===== config.mk =====
export PLATFORM = ihp-sg13g2
export DESIGN_NAME = game_session_ctrl
export DESIGN_NICKNAME = d
export VERILOG_FILES = /design/src/rtl/game_session_ctrl.sv
export SDC_FILE = /design/constraint.sdc
export NUM_CORES = 1
export LEC_CHECK = 0
export ABC_AREA = 0
export BUFFER_PORTS_ARGS = -buffer_cell sg13g2_buf_2
export CORE_ASPECT_RATIO = 0.7
export CORE_MARGIN = 30
export CORE_UTILIZATION = 61
export CTS_CLUSTER_DIAMETER = 50
export DETAILED_ROUTE_END_ITERATION = 10
export HOLD_SLACK_MARGIN = 0.1
export PLACE_DENSITY = 0.86
export SYNTH_ARGS = -nofsm -noshare
export SYNTH_HDL_FRONTEND = slang
export SYNTH_SLANG_ARGS = --single-unit

===== constraint.sdc =====
create_clock -name clk -period 4.15 [get_ports clk]
set_input_delay 1.0375 -clock clk [delete_from_list [all_inputs] [get_ports clk]]
set_output_delay 1.0375 -clock clk [all_outputs]
set_load 0.005 [all_outputs]

===== src/rtl/game_session_ctrl.sv =====
// Per-session gameplay bookkeeping: gun move/shoot commands, shot cooldown, combo scoring, lives, high-score flag.
// All outputs registered (one cycle after the causing input); no backpressure, every input is sampled every cycle.
module game_session_ctrl #(
  parameter int SCORE_W       = 14,
  parameter int POINTS        = 10,
  parameter int LIVES_INIT    = 3,
  parameter int SHOT_COOLDOWN = 8,
  parameter int COMBO_MAX     = 4,
  parameter int COMBO_TIMEOUT = 60
) (
  input  logic               clk,
  input  logic               rst_n,
  input  logic               frame_tick,
  input  logic [2:0]         game_state,
  input  logic [4:0]         buttons,
  input  logic [1:0]         plus_score,
  input  logic               player_hit,
  input  logic [SCORE_W-1:0] high_score,
  output logic [1:0]         move_gun,
  output logic               shoot,
  output logic [SCORE_W-1:0] score,
  output logic [3:0]         lives,
  output logic [2:0]         combo,
  output logic               new_high,
  output logic               over_req
);

  localparam int PW   = SCORE_W + 6;
  localparam int CD_W = (SHOT_COOLDOWN > 0) ? $clog2(SHOT_COOLDOWN + 1) : 1;
  localparam int TM_W = (COMBO_TIMEOUT > 1) ? $clog2(COMBO_TIMEOUT + 1) : 1;
  localparam logic [SCORE_W-1:0] SCORE_MAX = '1;

  logic [1:0]         move_gun_q, move_gun_d;
  logic               shoot_q, shoot_d;
  logic [SCORE_W-1:0] score_q, score_d;
  logic [3:0]         lives_q, lives_d;
  logic [2:0]         combo_q, combo_d;
  logic               new_high_q, new_high_d;
  logic               over_req_q, over_req_d;
  logic [CD_W-1:0]    cooldown_q, cooldown_d;
  logic [TM_W-1:0]    combo_tmr_q, combo_tmr_d;
  logic [2:0]         prev_state_q, prev_state_d;
  logic               btn_q, btn_d;

  logic          run;
  logic          restart;
  logic [PW-1:0] sum;

  always_comb begin
    move_gun_d   = 2'b00;
    shoot_d      = 1'b0;
    score_d      = score_q;
    lives_d      = lives_q;
    combo_d      = combo_q;
    new_high_d   = new_high_q;
    over_req_d   = 1'b0;
    cooldown_d   = cooldown_q;
    combo_tmr_d  = combo_tmr_q;
    prev_state_d = game_state;
    btn_d        = buttons[0];

    run     = (game_state == 3'd1);
    restart = (prev_state_q != 3'd1 && prev_state_q != 3'd2 && run) ||
              (prev_state_q == 3'd3 && game_state != 3'd3);
    sum     = {6'b0, score_q} + PW'(plus_score) * PW'(POINTS) * PW'(combo_q);

    if (restart) begin
      score_d     = '0;
      lives_d     = 4'(LIVES_INIT);
      combo_d     = 3'd1;
      new_high_d  = 1'b0;
      cooldown_d  = '0;
      combo_tmr_d = '0;
    end else begin
      if (score_q > high_score) new_high_d = 1'b1;

      // Everything below is frozen outside RUN, including both timers.
      if (run) begin
        if (buttons[2])      move_gun_d = 2'b01;
        else if (buttons[4]) move_gun_d = 2'b10;

        // Edges arriving during cooldown are dropped, never queued.
        if (buttons[0] && !btn_q && cooldown_q == '0) begin
          shoot_d    = 1'b1;
          cooldown_d = CD_W'(SHOT_COOLDOWN);
        end else if (frame_tick && cooldown_q != '0) begin
          cooldown_d = cooldown_q - 1'b1;
        end

        if (plus_score != 2'd0) begin
          if (sum > PW'(SCORE_MAX)) score_d = SCORE_MAX;
          else                      score_d = sum[SCORE_W-1:0];
        end

        if (player_hit) begin
          combo_d     = 3'd1;
          combo_tmr_d = '0;
        end else if (plus_score != 2'd0) begin
          combo_d     = (combo_q >= 3'(COMBO_MAX)) ? 3'(COMBO_MAX) : combo_q + 3'd1;
          combo_tmr_d = '0;
        end else if (frame_tick) begin
          if (combo_tmr_q == TM_W'(COMBO_TIMEOUT - 1)) begin
            combo_d     = 3'd1;
            combo_tmr_d = '0;
          end else begin
            combo_tmr_d = combo_tmr_q + 1'b1;
          end
        end

        if (player_hit && lives_q != 4'd0) begin
          lives_d    = lives_q - 4'd1;
          over_req_d = (lives_q == 4'd1);
        end
      end
    end
  end

  always_ff @(posedge clk or negedge rst_n) begin
    if (!rst_n) begin
      move_gun_q   <= 2'b00;
      shoot_q      <= 1'b0;
      score_q      <= '0;
      lives_q      <= 4'(LIVES_INIT);
      combo_q      <= 3'd1;
      new_high_q   <= 1'b0;
      over_req_q   <= 1'b0;
      cooldown_q   <= '0;
      combo_tmr_q  <= '0;
      prev_state_q <= 3'd0;
      btn_q        <= 1'b0;
    end else begin
      move_gun_q   <= move_gun_d;
      shoot_q      <= shoot_d;
      score_q      <= score_d;
      lives_q      <= lives_d;
      combo_q      <= combo_d;
      new_high_q   <= new_high_d;
      over_req_q   <= over_req_d;
      cooldown_q   <= cooldown_d;
      combo_tmr_q  <= combo_tmr_d;
      prev_state_q <= prev_state_d;
      btn_q        <= btn_d;
    end
  end

  assign move_gun = move_gun_q;
  assign shoot    = shoot_q;
  assign score    = score_q;
  assign lives    = lives_q;
  assign combo    = combo_q;
  assign new_high = new_high_q;
  assign over_req = over_req_q;

endmodule


==> metrics.csv, run 1 <==
metric;value;unit
hold_path_class;reg2reg;
dieArea;23400;um2
postCtsResizedCells;0;
ys.flop_type;dfrbpq_1;
fp.dieH;137;um
worst_path_most_repeated_cell;buf_1;
final_common_cell;buf_2;
postRouteAntennaNets;0;
final_cell_mix;buf_2 (51), o21ai_1 (40), dfrbpq_1 (40), nor2_1 (37), nand2_1 (29);
path_cells;buf_2, nand2_2, a21o_1, a221oi_1, buf_1, xnor2_1, nand3b_1, a21oi_2, buf_1, and2_1, or4_1;
final-seq-area;1960;um2
multi_input_area;2810;um2
synth_comb_area_leader;simple AND/OR/NAND/NOR gates;
fin_tns_setup;0;ps
grt_pass1_wl;17.5;mm
clkTransAtPathRegs;40;ps
cts_tree;built;
cts_setup_buffers;0;
worstSetupPathType;in2reg;
root_buffer;buf_4;
post-route-drc-count;0;
tightest_slew;429;ps
fillers;434;
yosys_warnings;1;
crit_path_end_kind;flop;
routed_wl;11.2;mm
powerDensity;158;nW/um2
vias_per_cell;6.65;
finalPower;0.000897;W
setup_viol;0;
syn2layout_area_growth;9.19;%
vdd_drop_max;0.00170;V
grt_use_total;6.33;%
critPathMaxFanout;6;
antenna_found_initial;0;
layout.nets;465;
clock_latency;230;ps
grt-ovfl-total;0;
boundaryPins;54;
max_cap_violations;0;
fin_crit;2650;ps
n_antenna_cell;0;
coreArea;8310;um2
drive_gt1_share;15.4;%
leakagePower;187;nW
max_slew_margin;82.9;%
dp.cells;426;
num_rows;20;
grt_max_degree;9;
muxShareOfSynthArea;1.74;%
ys_types;33;
worstPathArrival;2770;ps
cts.sinks;40;
start_util;62.7;%
hpwl;9.13;mm
synth_compound_area_share;19.4;%
wl_per_cell;25.7;um
fin_cells;435;
synthSimpleGateAreaFrac;28.6;%
synth.yosys.seq_area_share;37.6;%
postSynthAreaPerCell;14.1;um2
io_buffers;51;
syn-num-nets;397;
drv_fanout;0;
slowest_stage;a221oi_1;
critPathMaxStageDelay;350;ps
fin_crit_sh;63.9;%
fin_skew;4.10;ps
vias;2891;
dr.pass1.iters;4;
outcome;completed;
die_x;170;um
rsz0062_at_grt;no;
tap_cells;0;
cts_hold_buffers;0;
drt-initial-drc-count;237;
syn_area;5210;um2
synth_xor_area_share;4.18;%
report.final.slew_viol_count;0;
gp_congestion;0.502;
netlist_instances;369;
first_global_vias;2779;
max_freq;377;MHz
cts_buffers;9;
ys_seq_elements;40;
finalHoldViolCount;0;
cts_buffer_depth;2;
worst_setup_path_start_kind;input port;
cp_data_required_time;4270;ps
cts_max_level;3;
==> logic make-up (layout without fill, tap and decap cells) <==
| logic type | after synthesis | count (layout) |
|---|---|---|
| AO/OA/AOI/OAI | 98 | 98 |
| XOR/XNOR | 15 | 15 |
| buffers and inverters | 46 | 112 |
| flip-flops | 40 | 40 |
| multiplexers | 5 | 5 |
| AND/OR/NAND/NOR | 165 | 165 |
==> final timing paths <==
| check | start | endpoint | slack [ps] | cells past startpoint |
|---|---|---|---|---|
| hold reg to reg | lives[3] | lives[3] | 300 | 2 |
| max in group asynchronous | rst_n | score[5] | 2550 | 3 |
| setup / recovery | plus_score[0] | score[7] | 1500 | 11 |
| hold / removal | lives[3] | lives[3] | 300 | 2 |
| setup reg to reg | combo[0] | score[7] | 2060 | 10 |
| min in group asynchronous | rst_n | cooldown_q[1] | 1050 | 1 |
==> flip-flops by register name, summed over array words and instances (netlist names) <==
| register | cells |
|---|---|
| score | 14 |
| combo | 3 |
| shoot | 1 |
| lives | 4 |
| prev_state_q | 3 |
| new_high | 1 |
| move_gun | 2 |
| btn_q | 1 |
| combo_tmr_q | 6 |
| cooldown_q | 4 |
| over_req | 1 |
==> power breakdown <==
group	internal [W]	switching [W]
Sequential	0.000562	0.0000201
Clock	0.0000793	0.0000815
Combinational	0.0000649	0.0000886
Total	0.000706	0.000190
==> worst max-delay path, delay by kind of cell <==
kind	cells	cell delay, ps
AO/OA/AOI/OAI	3	670
XOR/XNOR	1	110
buffers and inverters	3	440
AND/OR/NAND/NOR	4	500
==> area by class of cell <==
type | count | area share [%]
inverters | 28 | 2.74
flip-flops and latches | 40 | 34.4
multi-input cells | 283 | 49.3
repair buffers | 75 | 11.2
clock buffers | 9 | 2.30
==> routing by layer <==
metal   vias up  global-route usage [%]  routed length, um  share of wire (%)
Metal1     1461                       -                  -                  -
Metal3      121                    9.70               4830                 43
Metal2     1309                    16.3               5760                 52
Metal4        0                       0                571                5.1
Metal5        -                       0                  0                  0
==> cells in the mapped netlist, drive strengths merged, types with 10 or more instances <==
master,instances,area [um2]
nor3,15,143
buf,17,274
nand2b,18,163
o21ai,40,363
nor2,37,269
dfrbpq,40,1960
inv,28,156
and2,10,92.5
a21oi,28,265
a221oi,10,145
nand3,17,154
nand2,30,221
a21o,11,140
==> per-stage QoR <==
stage	utilization (%)	cell area, um2	hold WS (ps)	worst slack (ps)
floorplan	-	5210	264	1790
global placement	66.9	5560	268	1320
detailed placement	66.9	5560	281	1280
CTS	68.5	5690	292	1530
global route	68.5	5690	302	1360
finish	68.5	5690	299	1500
No activity file was read; power rests on OpenSTA's default activity.
==> inputs of run 2 (changes only) <==
CORE_UTILIZATION = 52   (was 61)
PLACE_DENSITY = 0.78   (was 0.86)
clock period = 2.4 ns   (was 4.15 ns; I/O delays follow)
==> run 2 against run 1 <==
  * Clock skew up 2.1 ps
  * Register-to-register slack worse by 1500 ps
  * Utilization down 11 points
  * Critical path type unchanged
  * Largest power group unchanged
==> metrics.csv, run 2 (synthesis gave the netlist of run 1 again) <==
metric;value;unit
gp_congestion;0.507;
setup_viol;0;
cts_setup_buffers;0;
leakagePower;286;nW
drive_gt1_share;15.8;%
start_util;52.6;%
fin_ws;317;ps
wl_per_cell;26.0;um
rsz0062_at_grt;no;
cts_buffer_depth;2;
die_x;180;um
clock_latency;220;ps
routed_wl;11.3;mm
cp_data_required_time;2510;ps
clkTransAtPathRegs;40;ps
dr.pass1.iters;4;
fp.dieH;144;um
outcome;completed;
coreArea;9900;um2
dp.cells;427;
cts_max_level;3;
cts_buffers;9;
hold_path_class;reg2reg;
hpwl;9.24;mm
antenna_found_initial;0;
largest_register_ffs;14;
report.final.slew_viol_count;0;
critPathMaxFanout;8;
cts_hold_buffers;0;
finalHoldViolCount;0;
n_antenna_cell;0;
max_slew_margin;85.7;%
cts.sinks;40;
worst_setup_path_start_kind;input port;
postRouteAntennaNets;0;
grt_use_total;6.06;%
first_global_vias;2907;
grt_max_degree;9;
fin_cells;436;
grt.busiest_layer;Metal2;
syn2layout_area_growth;9.40;%
multi_input_area;2810;um2
post-route-drc-count;0;
use_metal4;0.107;%
final_common_cell;buf_2;
final_cell_mix;buf_2 (53), o21ai_1 (40), dfrbpq_1 (40), nor2_1 (37), nand2_1 (29);
metal2_usage;15.9;%
worstSetupPathType;in2reg;
num_rows;22;
grt-ovfl-total;0;
max_cap_violations;0;
vias;2836;
vdd_drop_max;0.00340;V
io_buffers;51;
tightest_slew;359;ps
powerDensity;274;nW/um2
worstPathArrival;2190;ps
fillers;569;
wl_metal3;4.69;mm
max_freq;480;MHz
final-seq-area;1960;um2
boundaryPins;54;
postCtsResizedCells;0;
dieArea;25800;um2
use_metal3;9.05;%
slowest_stage;a221oi_1;
layout.nets;466;
tap_cells;0;
dpl_worst_slack;72.9;ps
fin_crit_sh;86.8;%
finalPower;0.00156;W
critPathMaxStageDelay;260;ps
drv_fanout;0;
cts_tree;built;
vias_per_cell;6.50;
fin_crit;2080;ps
drt-initial-drc-count;241;
grt_pass1_wl;18.1;mm
fin_skew;6.17;ps
crit_path_end_kind;flop;
fin_tns_setup;0;ps
wl_metal2;6.11;mm
route.metal4.wl;500;um
path_cells;buf_2, buf_1, nand2_1, nand2_1, a221oi_1, buf_1, o21ai_1, a22oi_1, a21o_1, a21oi_1, or4_1;
root_buffer;buf_4;
[run 2: area by class of cell]
cell class              count  share of cell area, %
clock buffers               9                   2.29
multi-input cells         283                   49.2
repair buffers             76                   11.4
inverters                  28                   2.74
flip-flops and latches     40                   34.4
[run 2: per-layer routing]
| layer | vias up | share of wire (%) |
|---|---|---|
| Metal1 | 1465 | - |
| Metal2 | 1271 | 54 |
| Metal3 | 97 | 41 |
| Metal4 | 3 | 4.4 |
| Metal5 | - | 0.26 |
[run 2: report_power, final]
group,total [W],internal (W),switching (W)
clock,0.000288,0.000138,0.000150
sequential,0.00101,0.000971,0.0000368
combinational,0.000264,0.000112,0.000151
total,0.00156,0.00122,0.000338
[run 2: through the flow]
step	utilization [%]	instance area, um2	hold WS [ps]
after floorplan	-	5210	264
after global placement	56.3	5570	269
after detailed placement	56.3	5570	277
after CTS	57.6	5700	291
after global routing	57.6	5700	304
final	57.6	5700	289
[run 2: path summary, 6_finish.rpt]
path	cells after the start	end	slack [ps]	from
worst max-delay path	11	score[7]	320	plus_score[0]
worst min-delay path	2	lives[3]	290	lives[3]
worst max register to register	10	score[7]	530	combo[1]
worst min register to register	2	lives[3]	290	lives[3]
max in group asynchronous	3	score[8]	1260	rst_n
min in group asynchronous	1	cooldown_q[2]	620	rst_n
[run 2: worst max-delay path: cells and delay by family]
family	cells	cell delay, ps
buffers and inverters	3	440
and+or+nand+nor	3	350
AOI/OAI and AO/OA	5	790
==> inputs of run 3 (changes only) <==
CELL_PAD_IN_SITES_DETAIL_PLACEMENT = 0   (was default)
CELL_PAD_IN_SITES_GLOBAL_PLACEMENT = 2   (was default)
CORE_UTILIZATION = 33   (was 52)
PLACE_DENSITY = default   (was 0.78)
PLACE_DENSITY_LB_ADDON = 0.1   (was default)
==> run 3 against run 2 <==
  * Sequential share of layout area down 0.67 points
  * Clock skew down 2.2 ps
  * Cell count increased by 0.92%
  * Final area is 2.0% higher
  * Largest power group unchanged
  * Routed wire length grew 9.9%
  * Non-clock buffer count up 4
  * Die area increased by 34%
  * Sequential cell count did not move
  * Highest routed layer is now Metal4
  * First-iteration DRC count fell by 49%
  * Setup slack got worse by 11 ps
  * Worst hold slack got worse by 5.5 ps
  * Power increased by 12%
==> metrics.csv, run 3 (synthesis gave the netlist of run 1 again) <==
metric;value;unit
cts_max_level;3;
n_antenna_cell;0;
fp.dieH;165;um
cts_setup_buffers;0;
cts.sinks;40;
grt_pass1_wl;18.7;mm
setup_viol;0;
slowest_stage;nand3b_1;
r2r_cells;10;
cts_tree;built;
drv_fanout;0;
first_global_vias;2870;
report.final.slew_viol_count;0;
dieArea;34700;um2
max_slew_margin;84.2;%
worst_path_most_repeated_cell;a221oi_1;
max_cap_violations;0;
layout.nets;470;
outcome;completed;
cp_num_cells;10;
grt_use_total;4.83;%
cts_hold_buffers;0;
postRouteAntennaNets;0;
dp.cells;431;
cts_buffers;9;
wl_per_cell;28.3;um
io_buffers;51;
endpoint;score[12];
vias_per_cell;6.25;
clock_latency;180;ps
num_rows;27;
worst_setup_path_start_kind;input port;
crit_path_end_kind;flop;
gp_congestion;0.514;
hold_path_class;reg2reg;
rrSetupSlack;480;ps
syn2layout_area_growth;11.6;%
post-route-drc-count;0;
routed_wl;12.5;mm
cp_data_required_time;2440;ps
largest_register_ffs;14;
max_freq;478;MHz
final_cell_mix;buf_2 (54), o21ai_1 (40), dfrbpq_1 (40), nor2_1 (37), nand2_1 (29);
start_util;34.1;%
vias;2748;
fin_tns_setup;0;ps
fin_crit_sh;87.3;%
r2r-end;score[12];
fin_cells;440;
drive_gt1_share;15.9;%
critPathTopFamily;compound AO/OA/AOI/OAI gates;
postCtsResizedCells;0;
drt-initial-drc-count;124;
r2r_start;combo[0];
grt-ovfl-total;0;
die_x;210;um
critPathMaxFanout;8;
dr.pass1.iters;4;
worstSetupStartpoint;plus_score[1];
cts_buffer_depth;2;
fin_crit;2090;ps
tightest_slew;395;ps
tap_cells;0;
powerDensity;299;nW/um2
critPathMaxStageDelay;270;ps
clkTransAtPathRegs;30;ps
leakagePower;611;nW
worstSetupPathType;in2reg;
worstPathArrival;2140;ps
root_buffer;buf_8;
final_common_cell;buf_2;
path_buf_inv;2;
vdd_drop_max;0.00237;V
antenna_found_initial;0;
rsz0062_at_grt;no;
coreArea;15300;um2
finalHoldViolCount;0;
fin_skew;3.96;ps
boundaryPins;54;
hpwl;10.0;mm
grt_max_degree;9;
path_cells;buf_2, nor2b_1, mux2_1, a221oi_1, buf_1, a22oi_1, nand3b_1, a21oi_2, nand3_1, a221oi_1;
==> run 3: cell count changes in the layout (fill, tap and decap cells not counted) <==
cell | previous run | this run
buf_2 | 53 | 54
buf_8 | 0 | 9
buf_4 | 9 | 0
buf_1 | 23 | 26
==> run 3: power breakdown <==
part	switching [W]	internal [W]	total [W]
clock network	0.000189	0.000275	0.000464
logic	0.000151	0.000114	0.000265
registers	0.0000354	0.000974	0.00101
==> run 3: worst min path at each step <==
| stage | startpoint | end | slack [ps] | cells after the start |
|---|---|---|---|---|
| after floorplan | lives[3] | lives[3] | 260 | 2 |
| after global placement | lives[3] | lives[3] | 270 | 2 |
| after detailed placement | lives[3] | lives[3] | 280 | 2 |
| after CTS | lives[3] | lives[3] | 290 | 2 |
| after global routing | lives[0] | lives[0] | 330 | 2 |
| final | lives[3] | lives[3] | 280 | 2 |
==> run 3: metal layers <==
layer   part of all wire (%)  routed length, um  vias to the layer above  global-route usage, %
Metal5                     0                  0                        -                      0
Metal4                   1.0                128                        0                      0
Metal3                    52               6520                       28                   9.05
Metal1                     -                  -                     1476                      -
Metal2                    47               5820                     1244                   10.4
==> run 3: area by class of cell <==
cell class / count / area [um2]
repair buffers: 80 / 679
clock buffers: 9 / 212
multi-input cells: 283 / 2810
inverters: 28 / 156
flip-flops and latches: 40 / 1960
fillers: 1020 / 9470
==> run 3: worst reg2reg max path, stage by stage (launching register included) <==
cell and delay (ps):
dfrbpq_1 240, buf_1 150, nor2b_1 150, mux2_1 130, a221oi_1 80, buf_1 160
a22oi_1 140, nand3b_1 270, a21oi_2 210, nand3_1 110, a221oi_1 150
==> run 3: per-stage QoR <==
step           total power (W)  setup WS, ps  util, %  hold WS [ps]  area (um2)
2_1_floorplan          0.00120           473        -           264        5210
3_3_place_gp           0.00128           123     36.6           270        5600
3_5_place_dp           0.00128           127     36.6           279        5600
4_1_cts                0.00176           318     38.0           287        5810
5_1_grt                0.00181           163     38.0           325        5810
6_report               0.00174           306     38.0           283        5810
